**src/rtl/l0_fill_controller_pkg.sv**
```systemverilog
// Shared definitions for the L0 refill engine: FSM state encoding and
// line-alignment helpers used to turn a fetch PC into a line address.
package l0_fill_controller_pkg;

    localparam int unsigned MAX_PC_SIZE = 64;

    typedef enum logic [1:0] {
        IDLE = 2'd0,
        REQ  = 2'd1,
        WAIT = 2'd2,
        FILL = 2'd3
    } fill_state_e;

    // Number of byte-offset bits inside a line (line size is a power of two).
    function automatic int unsigned line_off_bits(input int unsigned line_bytes);
        return $clog2(line_bytes);
    endfunction

    function automatic logic [MAX_PC_SIZE-1:0] line_align(
        input logic [MAX_PC_SIZE-1:0] pc,
        input int unsigned            off_bits
    );
        logic [MAX_PC_SIZE-1:0] mask;
        mask = {MAX_PC_SIZE{1'b1}} << off_bits;
        return pc & mask;
    endfunction

endpackage

```
**src/rtl/l0_fill_controller.sv**
```systemverilog
// L0 refill engine: turns an L0 miss into a line read from L1I, writes the
// returned line into L0, and optionally chases it with a next-line prefetch.
module l0_fill_controller
    import l0_fill_controller_pkg::*;
#(
    parameter int unsigned LINE_SIZE_BYTES = 64,
    parameter int unsigned PC_SIZE         = 64,
    parameter bit          PREFETCH_EN     = 1'b1
) (
    input  logic                         clk_in,
    input  logic                         rst_in,
    input  logic                         miss_valid_in,
    input  logic [PC_SIZE-1:0]           miss_pc_in,
    input  logic                         flush_in,
    output logic                         l1_req_valid_out,
    input  logic                         l1_req_ready_in,
    output logic [PC_SIZE-1:0]           l1_req_addr_out,
    input  logic                         l1_resp_valid_in,
    input  logic [LINE_SIZE_BYTES*8-1:0] l1_resp_data_in,
    output logic                         l0_fill_valid_out,
    output logic [PC_SIZE-1:0]           l0_fill_pc_out,
    output logic [LINE_SIZE_BYTES*8-1:0] l0_fill_data_out,
    output logic                         busy_out
);

    localparam int unsigned OFF       = line_off_bits(LINE_SIZE_BYTES);
    localparam int unsigned LINE_BITS = LINE_SIZE_BYTES * 8;
    localparam logic [PC_SIZE-1:0] LINE_STRIDE = PC_SIZE'(LINE_SIZE_BYTES);

    fill_state_e          state_q, state_d;
    logic [PC_SIZE-1:0]   addr_q, addr_d;
    logic [LINE_BITS-1:0] data_q, data_d;
    logic                 squash_q, squash_d;
    logic                 is_pf_q, is_pf_d;

    logic [PC_SIZE-1:0]   miss_line_s;
    logic [PC_SIZE-1:0]   next_line_s;
    logic                 next_wraps_s;

    // Line addresses derived from the incoming miss and from the current line.
    always_comb begin
        miss_line_s  = PC_SIZE'(line_align(MAX_PC_SIZE'(miss_pc_in), OFF));
        next_line_s  = addr_q + LINE_STRIDE;
        next_wraps_s = (next_line_s == {PC_SIZE{1'b0}});
    end

    // Next-state and datapath update for the refill sequence.
    always_comb begin
        state_d  = state_q;
        addr_d   = addr_q;
        data_d   = data_q;
        squash_d = squash_q;
        is_pf_d  = is_pf_q;
        case (state_q)
            IDLE: begin
                if (miss_valid_in && !flush_in) begin
                    addr_d   = miss_line_s;
                    is_pf_d  = 1'b0;
                    squash_d = 1'b0;
                    state_d  = REQ;
                end else begin
                    state_d  = IDLE;
                end
            end
            REQ: begin
                // A request already presented must complete; a flush only marks
                // its response for discard.
                if (flush_in) begin
                    squash_d = 1'b1;
                end else begin
                    squash_d = squash_q;
                end
                if (l1_req_ready_in) begin
                    state_d = WAIT;
                end else begin
                    state_d = REQ;
                end
            end
            WAIT: begin
                if (l1_resp_valid_in) begin
                    data_d   = l1_resp_data_in;
                    squash_d = 1'b0;
                    if (squash_q || flush_in) begin
                        state_d = IDLE;
                    end else begin
                        state_d = FILL;
                    end
                end else begin
                    state_d = WAIT;
                end
            end
            FILL: begin
                if (flush_in) begin
                    state_d = IDLE;
                end else if (miss_valid_in && (miss_line_s != addr_q)) begin
                    addr_d  = miss_line_s;
                    is_pf_d = 1'b0;
                    state_d = REQ;
                end else if (PREFETCH_EN && !is_pf_q && !next_wraps_s) begin
                    addr_d  = next_line_s;
                    is_pf_d = 1'b1;
                    state_d = REQ;
                end else begin
                    state_d = IDLE;
                end
            end
            default: begin
                state_d = IDLE;
            end
        endcase
    end

    // State and datapath registers with synchronous reset.
    always_ff @(posedge clk_in) begin
        if (rst_in) begin
            state_q  <= IDLE;
            addr_q   <= {PC_SIZE{1'b0}};
            data_q   <= {LINE_BITS{1'b0}};
            squash_q <= 1'b0;
            is_pf_q  <= 1'b0;
        end else begin
            state_q  <= state_d;
            addr_q   <= addr_d;
            data_q   <= data_d;
            squash_q <= squash_d;
            is_pf_q  <= is_pf_d;
        end
    end

    assign l1_req_valid_out  = (state_q == REQ);
    assign l1_req_addr_out   = addr_q;
    assign l0_fill_valid_out = (state_q == FILL);
    assign l0_fill_pc_out    = addr_q;
    assign l0_fill_data_out  = data_q;
    assign busy_out          = (state_q != IDLE);

endmodule

```
**config.mk**
```make
export PLATFORM = ihp-sg13g2
export DESIGN_NAME = l0_fill_controller
export DESIGN_NICKNAME = d
export VERILOG_FILES = /design/src/rtl/l0_fill_controller_pkg.sv /design/src/rtl/l0_fill_controller.sv
export SDC_FILE = /design/constraint.sdc
export NUM_CORES = 1
export LEC_CHECK = 0
export BUFFER_PORTS_ARGS = -buffer_cell sg13g2_buf_2
export CAP_MARGIN = 30
export CORE_AREA = 20 20 398 401
export DETAILED_ROUTE_END_ITERATION = 16
export DIE_AREA = 0 0 418 421
export GPL_ROUTABILITY_DRIVEN = 0
export GPL_TIMING_DRIVEN = 0
export HOLD_SLACK_MARGIN = 0.15
export PLACE_DENSITY_LB_ADDON = 0.12
export SLEW_MARGIN = 20
export SYNTH_ARGS = -nofsm -noshare
export SYNTH_HDL_FRONTEND = slang
export SYNTH_SLANG_ARGS = --single-unit
```
**constraint.sdc**
```tcl
create_clock -name clk_in -period 5.3 [get_ports clk_in]
set_clock_uncertainty 0.05 [all_clocks]
set_input_delay 0.795 -clock clk_in [delete_from_list [all_inputs] [get_ports clk_in]]
set_output_delay 0.795 -clock clk_in [all_outputs]
set_load 0.01 [all_outputs]
```
Word-level counts from Yosys, hierarchy flattened

Index checks and enable logic that the tools add are counted.

Add/subtract/negate cells: 1
Equality and inequality tests: 9
Mux-type cells: 21
Reduce and logical (&&, ||, !) cells: 15

Operator list:

| cell                  | count |
|---|---|
| $mux 64               | 4 |
| $pmux 64 s2           | 1 |
| $add 64x7->64 const B | 1 |
| $logic_not 64->1      | 1 |
| $ne 64x64->1          | 1 |
| $mux 1                | 10 |
| $ne 2x2->1 const B    | 4 |
| $pmux 2 s4            | 1 |
| $reduce_and 4->1      | 2 |
| $mux 2                | 3 |
| $eq 2x2->1 const B    | 2 |
| $reduce_bool 2->1     | 2 |
| $logic_and 1x1->1     | 3 |
| $logic_not 1->1       | 3 |
| $ne 3x1->1 const B    | 1 |
| $pmux 1 s3            | 1 |
| $reduce_bool 3->1     | 1 |
| $eq 2x1->1 const B    | 1 |
| $logic_not 2->1       | 1 |
| $pmux 1 s2            | 1 |
| $reduce_and 2->1      | 1 |
| $logic_or 1x1->1      | 1 |

Flip-flop bits (word level): 580
Input port bits: 582
Output and inout port bits: 643
Logic and storage cells: 51

Logic depth before layout (Yosys ltp)

Gate-level depths: netlist (run 1).

Depth in word-level cells: 8
Depth in mapped cells: 15
Mapped depth without buffers: 8

Worst setup path before layout (run 1)

No wires, ideal clock.

Path type: input to register
Start: in miss_pc_in[15]
End: reg addr_q[38], in the netlist l0_fill_pc_out[38]
Library setup time: 0.119 ns
Data arrival time: 2.138 ns
Data required time: 5.131 ns
Path slack: 2.993 ns
Stages: 10
Buffers on the path: 3
Cells stage by stage: xor2_1 nor4_1 nand4_1 or4_1 o21ai_1 buf_2 buf_4 buf_2 mux2_1 a21o_1

Longest elaborated chain between the ends: 5
Elaborated cells on any way between the ends: 7
Classes of those cells: eq/ne: 2; mux: 3; reduce/logical: 2

Ends and longest elaborated chain:

| what                 | line                      | RTL |
|---|---|---|
| from (decl)          | l0_fill_controller.sv:13  | `input logic [PC_SIZE-1:0] miss_pc_in,` |
| $ne 64x64->1 *       | l0_fill_controller.sv:95  | `end else if (miss_valid_in && (miss_line_s != addr_q)) begin` |
| $logic_and 1x1->1 *  | l0_fill_controller.sv:95  |  |
| $mux 64              | l0_fill_controller.sv:95  |  |
| $mux 64              | l0_fill_controller.sv:93  | `if (flush_in) begin` |
| $pmux 64 s2          | l0_fill_controller.sv:54  | `case (state_q)` |
| to (signal assigned) | l0_fill_controller.sv:117 | `addr_q <= {PC_SIZE{1'b0}};` |
| to (signal assigned) | l0_fill_controller.sv:123 | `addr_q <= addr_d;` |
| to (decl)            | l0_fill_controller.sv:31  | `logic [PC_SIZE-1:0] addr_q, addr_d;` |

Every way passes the cells marked *; elsewhere a longest branch is shown, timed or not. The select of a mux whose other input is x is not followed.
A chain may end at the register's enable or synchronous reset.

Final worst setup path (run 1)

Start: reg addr_q[20], in the netlist l0_fill_pc_out[20]
End: reg addr_q[45], in the netlist l0_fill_pc_out[45]

Longest elaborated chain between the ends: 6
Elaborated cells on any way between the ends: 12
Classes of those cells: add/sub: 1; eq/ne: 2; mux: 4; reduce/logical: 5

Ends and longest elaborated chain:

| what                       | line                     | RTL |
|---|---|---|
| $add 64x7->64              | l0_fill_controller.sv:43 | `next_line_s = addr_q + LINE_STRIDE;` |
| $logic_not 64->1           | l0_fill_controller.sv:44 | `next_wraps_s = (next_line_s == {PC_SIZE{1'b0}});` |
| $logic_not 1->1            | l0_fill_controller.sv:99 | `end else if (PREFETCH_EN && !is_pf_q && !next_wraps_s) begin` |
| $logic_and 1x1->1          | l0_fill_controller.sv:99 |  |
| $ne 3x1->1 (no line)       | -                        |  |
| $reduce_and 4->1 (no line) | -                        |  |

Parallel ways exist; a longest one is shown, timed or not. The select of a mux whose other input is x is not followed.

==> impl_metrics.py, run 1 <==
metrics = {
    "run_status": {
        "run_status": "finished, violations left",
        "violated_checks": "fanout limit",
    },
    "setup_path": {
        "critPathArrivalTime_ns": 3.56,
        "r2r_slack_ns": 1.89,
        "cp-start-kind": "flip-flop",
        "crit_fanout": 8,
        "worst-setup-path-type": "reg2reg",
        "cp.required_ns": 5.45,
        "nature_of_the_critical_path_endpoint": "flip-flop",
    },
    "synthesis": {
        "yosysSeqAreaShare_pct": 57.3,
        "synthFlopType": "sg13g2_dfrbpq_1",
        "yosysTopAreaCellShare_pct": 57.3,
        "yosysMostFrequentCell": "sg13g2_nand2_1",
        "synth_warnings": 1,
        "synth.ff_latch_count": 574,
        "synthDistinctLibCells": 36,
        "syn_avg_cell_area_sq_um": 16.1,
        "postSynthCellCount": 3049,
        "synthesis.area_sq_um": 49100,
        "synth_commonest_cells": "sg13g2_nand2_1, sg13g2_dfrbpq_1, sg13g2_a21oi_1",
        "ys_top_cells_by_area": "sg13g2_dfrbpq_1, sg13g2_nand2_1, sg13g2_a21oi_1, sg13g2_buf_1, sg13g2_mux2_1",
        "yosys.area.top_type": "sg13g2_dfrbpq_1",
    },
    "power_and_ir_drop": {
        "design_power_total_mw": 10.7,
        "maximum_vdd_drop_uv": 6170,
        "cellPowerDensity_nw_per_um2": 153,
        "leakage_power_nw": 4880,
    },
    "floorplan": {
        "dieArea_sq_um": 176000,
        "floorplan.initialDensity_pct": 34.4,
        "num_rows": 100,
        "taps": 0,
        "die_w_microns": 418,
        "core-area_sq_um": 143000,
        "boundary_pin_count": 1225,
        "die_h_microns": 421,
    },
    "drt": {
        "post-route-drc-count": 0,
        "routed_wirelength_microns": 194000,
        "drt-wirelength-per-cell_microns": 37.8,
        "drtIter0Drc": 1821,
        "final_antenna_net_count": 0,
        "vias": 28200,
        "first_pass_iters": 5,
        "detail_route.vias_per_cell": 5.50,
    },
    "final_layout": {
        "area_delta_synth_final_pct": 42.8,
        "final_net_count": 5710,
        "filler_cell_count": 8682,
        "multiInputGateArea_sq_um": 17800,
        "area.sequential_sq_um": 28100,
        "final_layout_size_suffix_gt1_share_pct": 26.6,
    },
    "timing": {
        "fin_tns_setup_ns": 0,
        "timing_max_transition_violations_final": 0,
        "setup_violating_endpoint_count_in_the_final_report": 0,
        "final_min_period_over_clock_period_pct": 64.3,
        "hold_viol_final": 0,
        "grt_setup_unrepaired": "false",
        "timing.slew.headroom_pct": 84.5,
        "worst-slew-pin-transition_ns": 0.389,
        "max_fanout_violation_count": 1,
        "period_needed_ns": 3.41,
        "max_freq_mhz": 294,
    },
    "global_routing": {
        "grt_start_max_net_pins": 17,
        "grt_remaining_overflow": 0,
        "wire_length_of_the_first_global_routing_pass_microns": 259000,
        "first_global_vias": 28200,
        "grt_antenna_before_repair": 5,
        "gr-usage-all-layers_pct": 13.7,
    },
    "clocking": {
        "gates_resized_cts_repair": 0,
        "cts_max_level": 4,
        "cts_root_buf": "sg13g2_buf_16",
        "ctsLongestPathBuffers": 3,
        "cts_inserted_buffers": 89,
        "clkSinkCount": 574,
        "cts_post_setup_buffers_inserted": 0,
        "clkLatencyLatePin_ns": 0.36,
        "tritoncts": "done",
        "post_cts_hold_buffer_count": 0,
        "clkSlewWorstSetupHoldPaths_ns": 0.02,
    },
    "min_path": {
        "hold_path.class": "reg2reg",
    },
    "placed_design": {
        "port_buffers": 1204,
        "dp.final_hpwl_microns": 167000,
    },
    "flow_run": {
        "maxCapViolations": 0,
    },
}
## per-stage QoR
step           hold WS, ns  instance area, sq um  cells  setup WS, ns  util (%)
3_3_place_gp         0.236                 64300   4837          2.43      45.0
6_report             0.244                 70100   5137          1.89      49.1
4_1_cts              0.244                 70100   5135          1.93      49.1
5_1_grt              0.257                 70100   5137          1.58      49.1
2_1_floorplan        0.228                 53400   3633          2.99         -
3_5_place_dp         0.237                 65700   5037          1.61      46.0
## area by class of cell
class	count	area share, %
Sequential cell	574	40.1
Clock buffer	97	6.27
Tie cell	586	6.06
Timing Repair Buffer	1404	17.6
Inverter	37	0.287
Antenna cell	2	0.0155
Multi-Input combinational cell	2086	25.4
Clock inverter	1	0.0103
Buffer	350	4.27
## worst paths after layout
check,start,end,depth (start not counted)
worst max-delay path,l0_fill_pc_out[20],l0_fill_pc_out[45],17
worst min-delay path,l0_fill_data_out[214],l0_fill_data_out[214],2
worst max register to register,l0_fill_pc_out[20],l0_fill_pc_out[45],17
worst min register to register,l0_fill_data_out[214],l0_fill_data_out[214],2
## layout by cell type, fill, tap and decap left out, types with 8 or more instances in the layout
cell,instances
sg13g2_buf_16,102
sg13g2_nor4_1,20
sg13g2_and2_1,13
sg13g2_dfrbpq_1,574
sg13g2_nor2b_1,38
sg13g2_nand3_1,17
sg13g2_a221oi_1,9
sg13g2_buf_2,1238
sg13g2_a21oi_1,561
sg13g2_tielo,12
sg13g2_inv_1,37
sg13g2_buf_8,8
sg13g2_nand4_1,30
sg13g2_nor2_1,58
sg13g2_tiehi,574
sg13g2_xnor2_1,22
sg13g2_and3_1,8
sg13g2_or2_1,8
sg13g2_nand2_1,1099
sg13g2_buf_1,493
sg13g2_buf_4,10
sg13g2_nand2b_1,21
sg13g2_nor3_1,24
sg13g2_mux2_1,44
sg13g2_o21ai_1,51
sg13g2_xor2_1,14
sg13g2_a21o_1,28
## registers in the layout, summed over array words and instances, names as in the netlist
register,cells
l0_fill_data_out,512
is_pf_q,1
l0_fill_pc_out,58
state_q,2
squash_q,1
## per-layer routing
layer   GRT usage, %  wire length (microns)
Metal5         0.231                    920
Metal4         0.554                   8850
Metal3          22.8                  89200
Metal2          32.3                  95100
## critical path, cell delays in order, from the launching register on
cell and delay [ns]:
sg13g2_dfrbpq_1 0.27, sg13g2_buf_8 0.13, sg13g2_nand4_1 0.32, sg13g2_nor4_2 0.37
sg13g2_and4_1 0.25, sg13g2_buf_2 0.11, sg13g2_a21oi_2 0.07, sg13g2_buf_8 0.10
sg13g2_nor2_2 0.12, sg13g2_a21o_2 0.17, sg13g2_buf_16 0.08, sg13g2_buf_1 0.25
sg13g2_nor2_2 0.12, sg13g2_buf_16 0.10, sg13g2_buf_1 0.26, sg13g2_buf_16 0.15
sg13g2_buf_1 0.17, sg13g2_a21o_1 0.16
## power by group
part | internal [mW] | switching (mW) | total (mW)
Clock | 2.66 | 1.41 | 4.08
Combinational | 0.270 | 0.366 | 0.636
Sequential | 5.97 | 0.0353 | 6.00
## logic make-up after synthesis
logic type	after synthesis	synth area share, %
buf+inv	387	6.51
flops	574	57.3
xor+xnor	36	1.06
mux	44	1.63
simple gates	1348	21.0
compound gates	658	12.5
other cells	2	0.0296
Note: power is estimated with default switching activity, not from simulation.
==> run 2, diff against run 1 <==
==> constraint.sdc (replaced) <==
create_clock -name clk_in -period 3.6 [get_ports clk_in]
set_clock_uncertainty 0.05 [all_clocks]
set_input_delay 0.54 -clock clk_in [delete_from_list [all_inputs] [get_ports clk_in]]
set_output_delay 0.54 -clock clk_in [all_outputs]
set_load 0.01 [all_outputs]
==> run 2 against run 1 <==
The run still ends with fanout limit unresolved. Sequential power rose by 47%. Sequential cell count unchanged. Total power rose by 48%. Die area unchanged. Global-route usage unchanged. Hold slack lost 0.00096 ns. Clock power increased by 47%. Worst setup slack worse by 1.5 ns. Sequential share of layout area shrank 1.1 points. Critical path depth unchanged. Non-clock buffer count grew 122. Register-to-register slack worse by 1.5 ns. Critical path type unchanged.
==> impl_metrics.py, run 2 (same netlist as run 1, synthesis figures left out) <==
metrics = {
    "run_status": {
        "run_status": "finished, violations left",
        "violated_checks": "fanout limit",
    },
    "timing": {
        "grt_setup_unrepaired": "false",
        "timing_max_transition_violations_final": 0,
        "timing.final.ws_setup_ns": 0.351,
        "max_fanout_violation_count": 1,
        "max_freq_mhz": 308,
        "worst-slew-pin-transition_ns": 0.405,
        "final_min_period_over_clock_period_pct": 90.2,
        "timing.slew.headroom_pct": 83.9,
        "hold_viol_final": 0,
        "period_needed_ns": 3.25,
        "fin_tns_setup_ns": 0,
        "setup_violating_endpoint_count_in_the_final_report": 0,
    },
    "min_path": {
        "hold_end": "l0_fill_data_out[465]",
        "hold-path-cell-count": 2,
        "hold_path.class": "reg2reg",
        "min_from": "l0_fill_data_out[465]",
    },
    "power_and_ir_drop": {
        "power.share.combinational_pct": 6.5,
        "clock_network_fraction_of_total_power_pct": 37.8,
        "cellPowerDensity_nw_per_um2": 220,
        "swShare_pct": 17.0,
        "power.sequential.fraction_pct": 55.7,
        "leakage_power_nw": 4800,
        "power_internal_mw": 13.2,
        "net_switching_power_of_the_design_mw": 2.69,
        "maximum_vdd_drop_uv": 9150,
    },
    "global_routing": {
        "grt_remaining_overflow": 0,
        "grt_start_max_net_pins": 17,
        "grt_antenna_before_repair": 5,
        "gr-usage-all-layers_pct": 13.7,
        "first_global_vias": 28200,
        "wire_length_of_the_first_global_routing_pass_microns": 259000,
    },
    "setup_path": {
        "cp.required_ns": 3.75,
        "reg2reg_from": "l0_fill_pc_out[20]",
        "worst-setup-path-type": "reg2reg",
        "rr_worst_depth": 17,
        "nature_of_the_critical_path_endpoint": "flip-flop",
        "crit_path_cell_trace": "buf_8, nand4_1, nor4_2, and4_1, buf_2, a21oi_2, buf_8, nor2_2, a21o_2, buf_16, buf_1, nor2_2, buf_16, buf_1, buf_16, buf_1, a21o_1",
        "cp-start-kind": "flip-flop",
        "r2r_slack_ns": 0.35,
        "critical_path.reg2reg.endpoint": "l0_fill_pc_out[45]",
        "critPathMaxStageDelay_ns": 0.32,
        "crit_fanout": 8,
        "critPathArrivalTime_ns": 3.40,
        "worst-path-buf-inv": 9,
        "timing.critical_path.slowest_stage_cell": "sg13g2_nand4_1",
        "crit_family": "buffers and inverters",
    },
    "final_layout": {
        "final_cell_count_no_fill": 5259,
        "layout.core_utilization_pct": 50.5,
        "filler_cell_count": 8533,
        "largest_reg_flops": 512,
        "layout_common_cells": "sg13g2_buf_2, sg13g2_nand2_1, sg13g2_dfrbpq_1, sg13g2_tiehi, sg13g2_a21oi_1",
        "final_layout_size_suffix_gt1_share_pct": 26.0,
        "mostFrequentLayoutCell": "sg13g2_buf_2",
        "area_delta_synth_final_pct": 46.9,
        "fin_area_sq_um": 72100,
        "final_net_count": 5832,
    },
    "clocking": {
        "clkSlewWorstSetupHoldPaths_ns": 0.03,
        "ctsLongestPathBuffers": 3,
        "cts_inserted_buffers": 89,
        "gates_resized_cts_repair": 0,
        "clkLatencyLatePin_ns": 0.36,
        "cts_root_buf": "sg13g2_buf_16",
        "clkSinkCount": 574,
        "tritoncts": "done",
        "cts_max_level": 4,
    },
    "floorplan": {
        "taps": 0,
        "die_w_microns": 418,
        "boundary_pin_count": 1225,
        "die_h_microns": 421,
        "core-area_sq_um": 143000,
        "num_rows": 100,
        "floorplan.initialDensity_pct": 34.4,
        "dieArea_sq_um": 176000,
    },
    "drt": {
        "routed_wirelength_microns": 195000,
        "first_pass_iters": 4,
        "drtIter0Drc": 1904,
        "detail_route.vias_per_cell": 5.47,
        "final_antenna_net_count": 0,
        "drt-wirelength-per-cell_microns": 37.1,
        "post-route-drc-count": 0,
        "vias": 28800,
    },
    "placed_design": {
        "dp.cells": 5037,
        "preCtsSetupSlack_ns": 0.168,
        "post_place_instance_area_sq_um": 65700,
        "dp.final_hpwl_microns": 167000,
        "port_buffers": 1204,
    },
    "flow_run": {
        "maxCapViolations": 0,
    },
}
## run 2: how the worst max path moves through the flow
stage / startpoint / endpoint / slack, ns / depth (start not counted)
floorplan: miss_pc_in[15] / l0_fill_pc_out[38] / 1.55 / 10
CTS: l0_fill_pc_out[20] / l0_fill_pc_out[45] / 0.23 / 17
detailed placement: miss_pc_in[15] / l0_fill_pc_out[45] / 0.17 / 16
finish: l0_fill_pc_out[20] / l0_fill_pc_out[45] / 0.35 / 17
global placement: miss_pc_in[15] / l0_fill_pc_out[20] / 0.98 / 11
global route: l0_fill_pc_out[20] / l0_fill_pc_out[45] / 0.1 / 17
## run 2: final cells by class
type / count / area [sq um] / area share (%)
Buffer: 350 / 3000 / 4.15
Clock inverter: 1 / 7.26 / 0.0101
Multi-Input combinational cell: 2086 / 17800 / 24.7
Sequential cell: 574 / 28100 / 39.0
Antenna cell: 2 / 10.9 / 0.0151
Clock buffer: 97 / 4400 / 6.10
Timing Repair Buffer: 1526 / 14400 / 19.9
Inverter: 37 / 201 / 0.279
Tie cell: 586 / 4250 / 5.90
## run 2: timing repair
item | CTS | global route
hold endpoints to repair | 0 | 121
hold buffers | 0 | 121
setup endpoints to repair | 0 | 16
setup buffers | 0 | 1
## run 2: stage by stage
stage | hold slack [ns] | power [mW]
floorplan | 0.228 | 9.28
global placement | 0.236 | 9.79
detailed placement | 0.237 | 9.82
CTS | 0.198 | 15.8
global route | 0.150 | 16.2
finish | 0.243 | 15.9
## run 2: tightest hold or removal path: stages, from the launching register on
cell and delay (ns):
sg13g2_dfrbpq_1 0.17, sg13g2_nand2_1 0.03, sg13g2_a21oi_1 0.05
## run 2: power by group through the flow
stage	Combinational (mW)	Clock [mW]	Sequential, mW
6_report	1.03	6.00	8.83
5_1_grt	1.11	6.27	8.84
4_1_cts	0.922	6.03	8.83
3_5_place_dp	0.920	0	8.91
3_3_place_gp	0.884	0	8.90
2_1_floorplan	0.370	0	8.91
## run 2: metal layers
metal	global-route usage [%]	up-vias	routed length [microns]
Metal2	32.3	13800	96200
Metal4	0.554	22	8940
Metal3	22.8	827	89300
Metal5	0.231	-	882
Metal1	-	14200	-
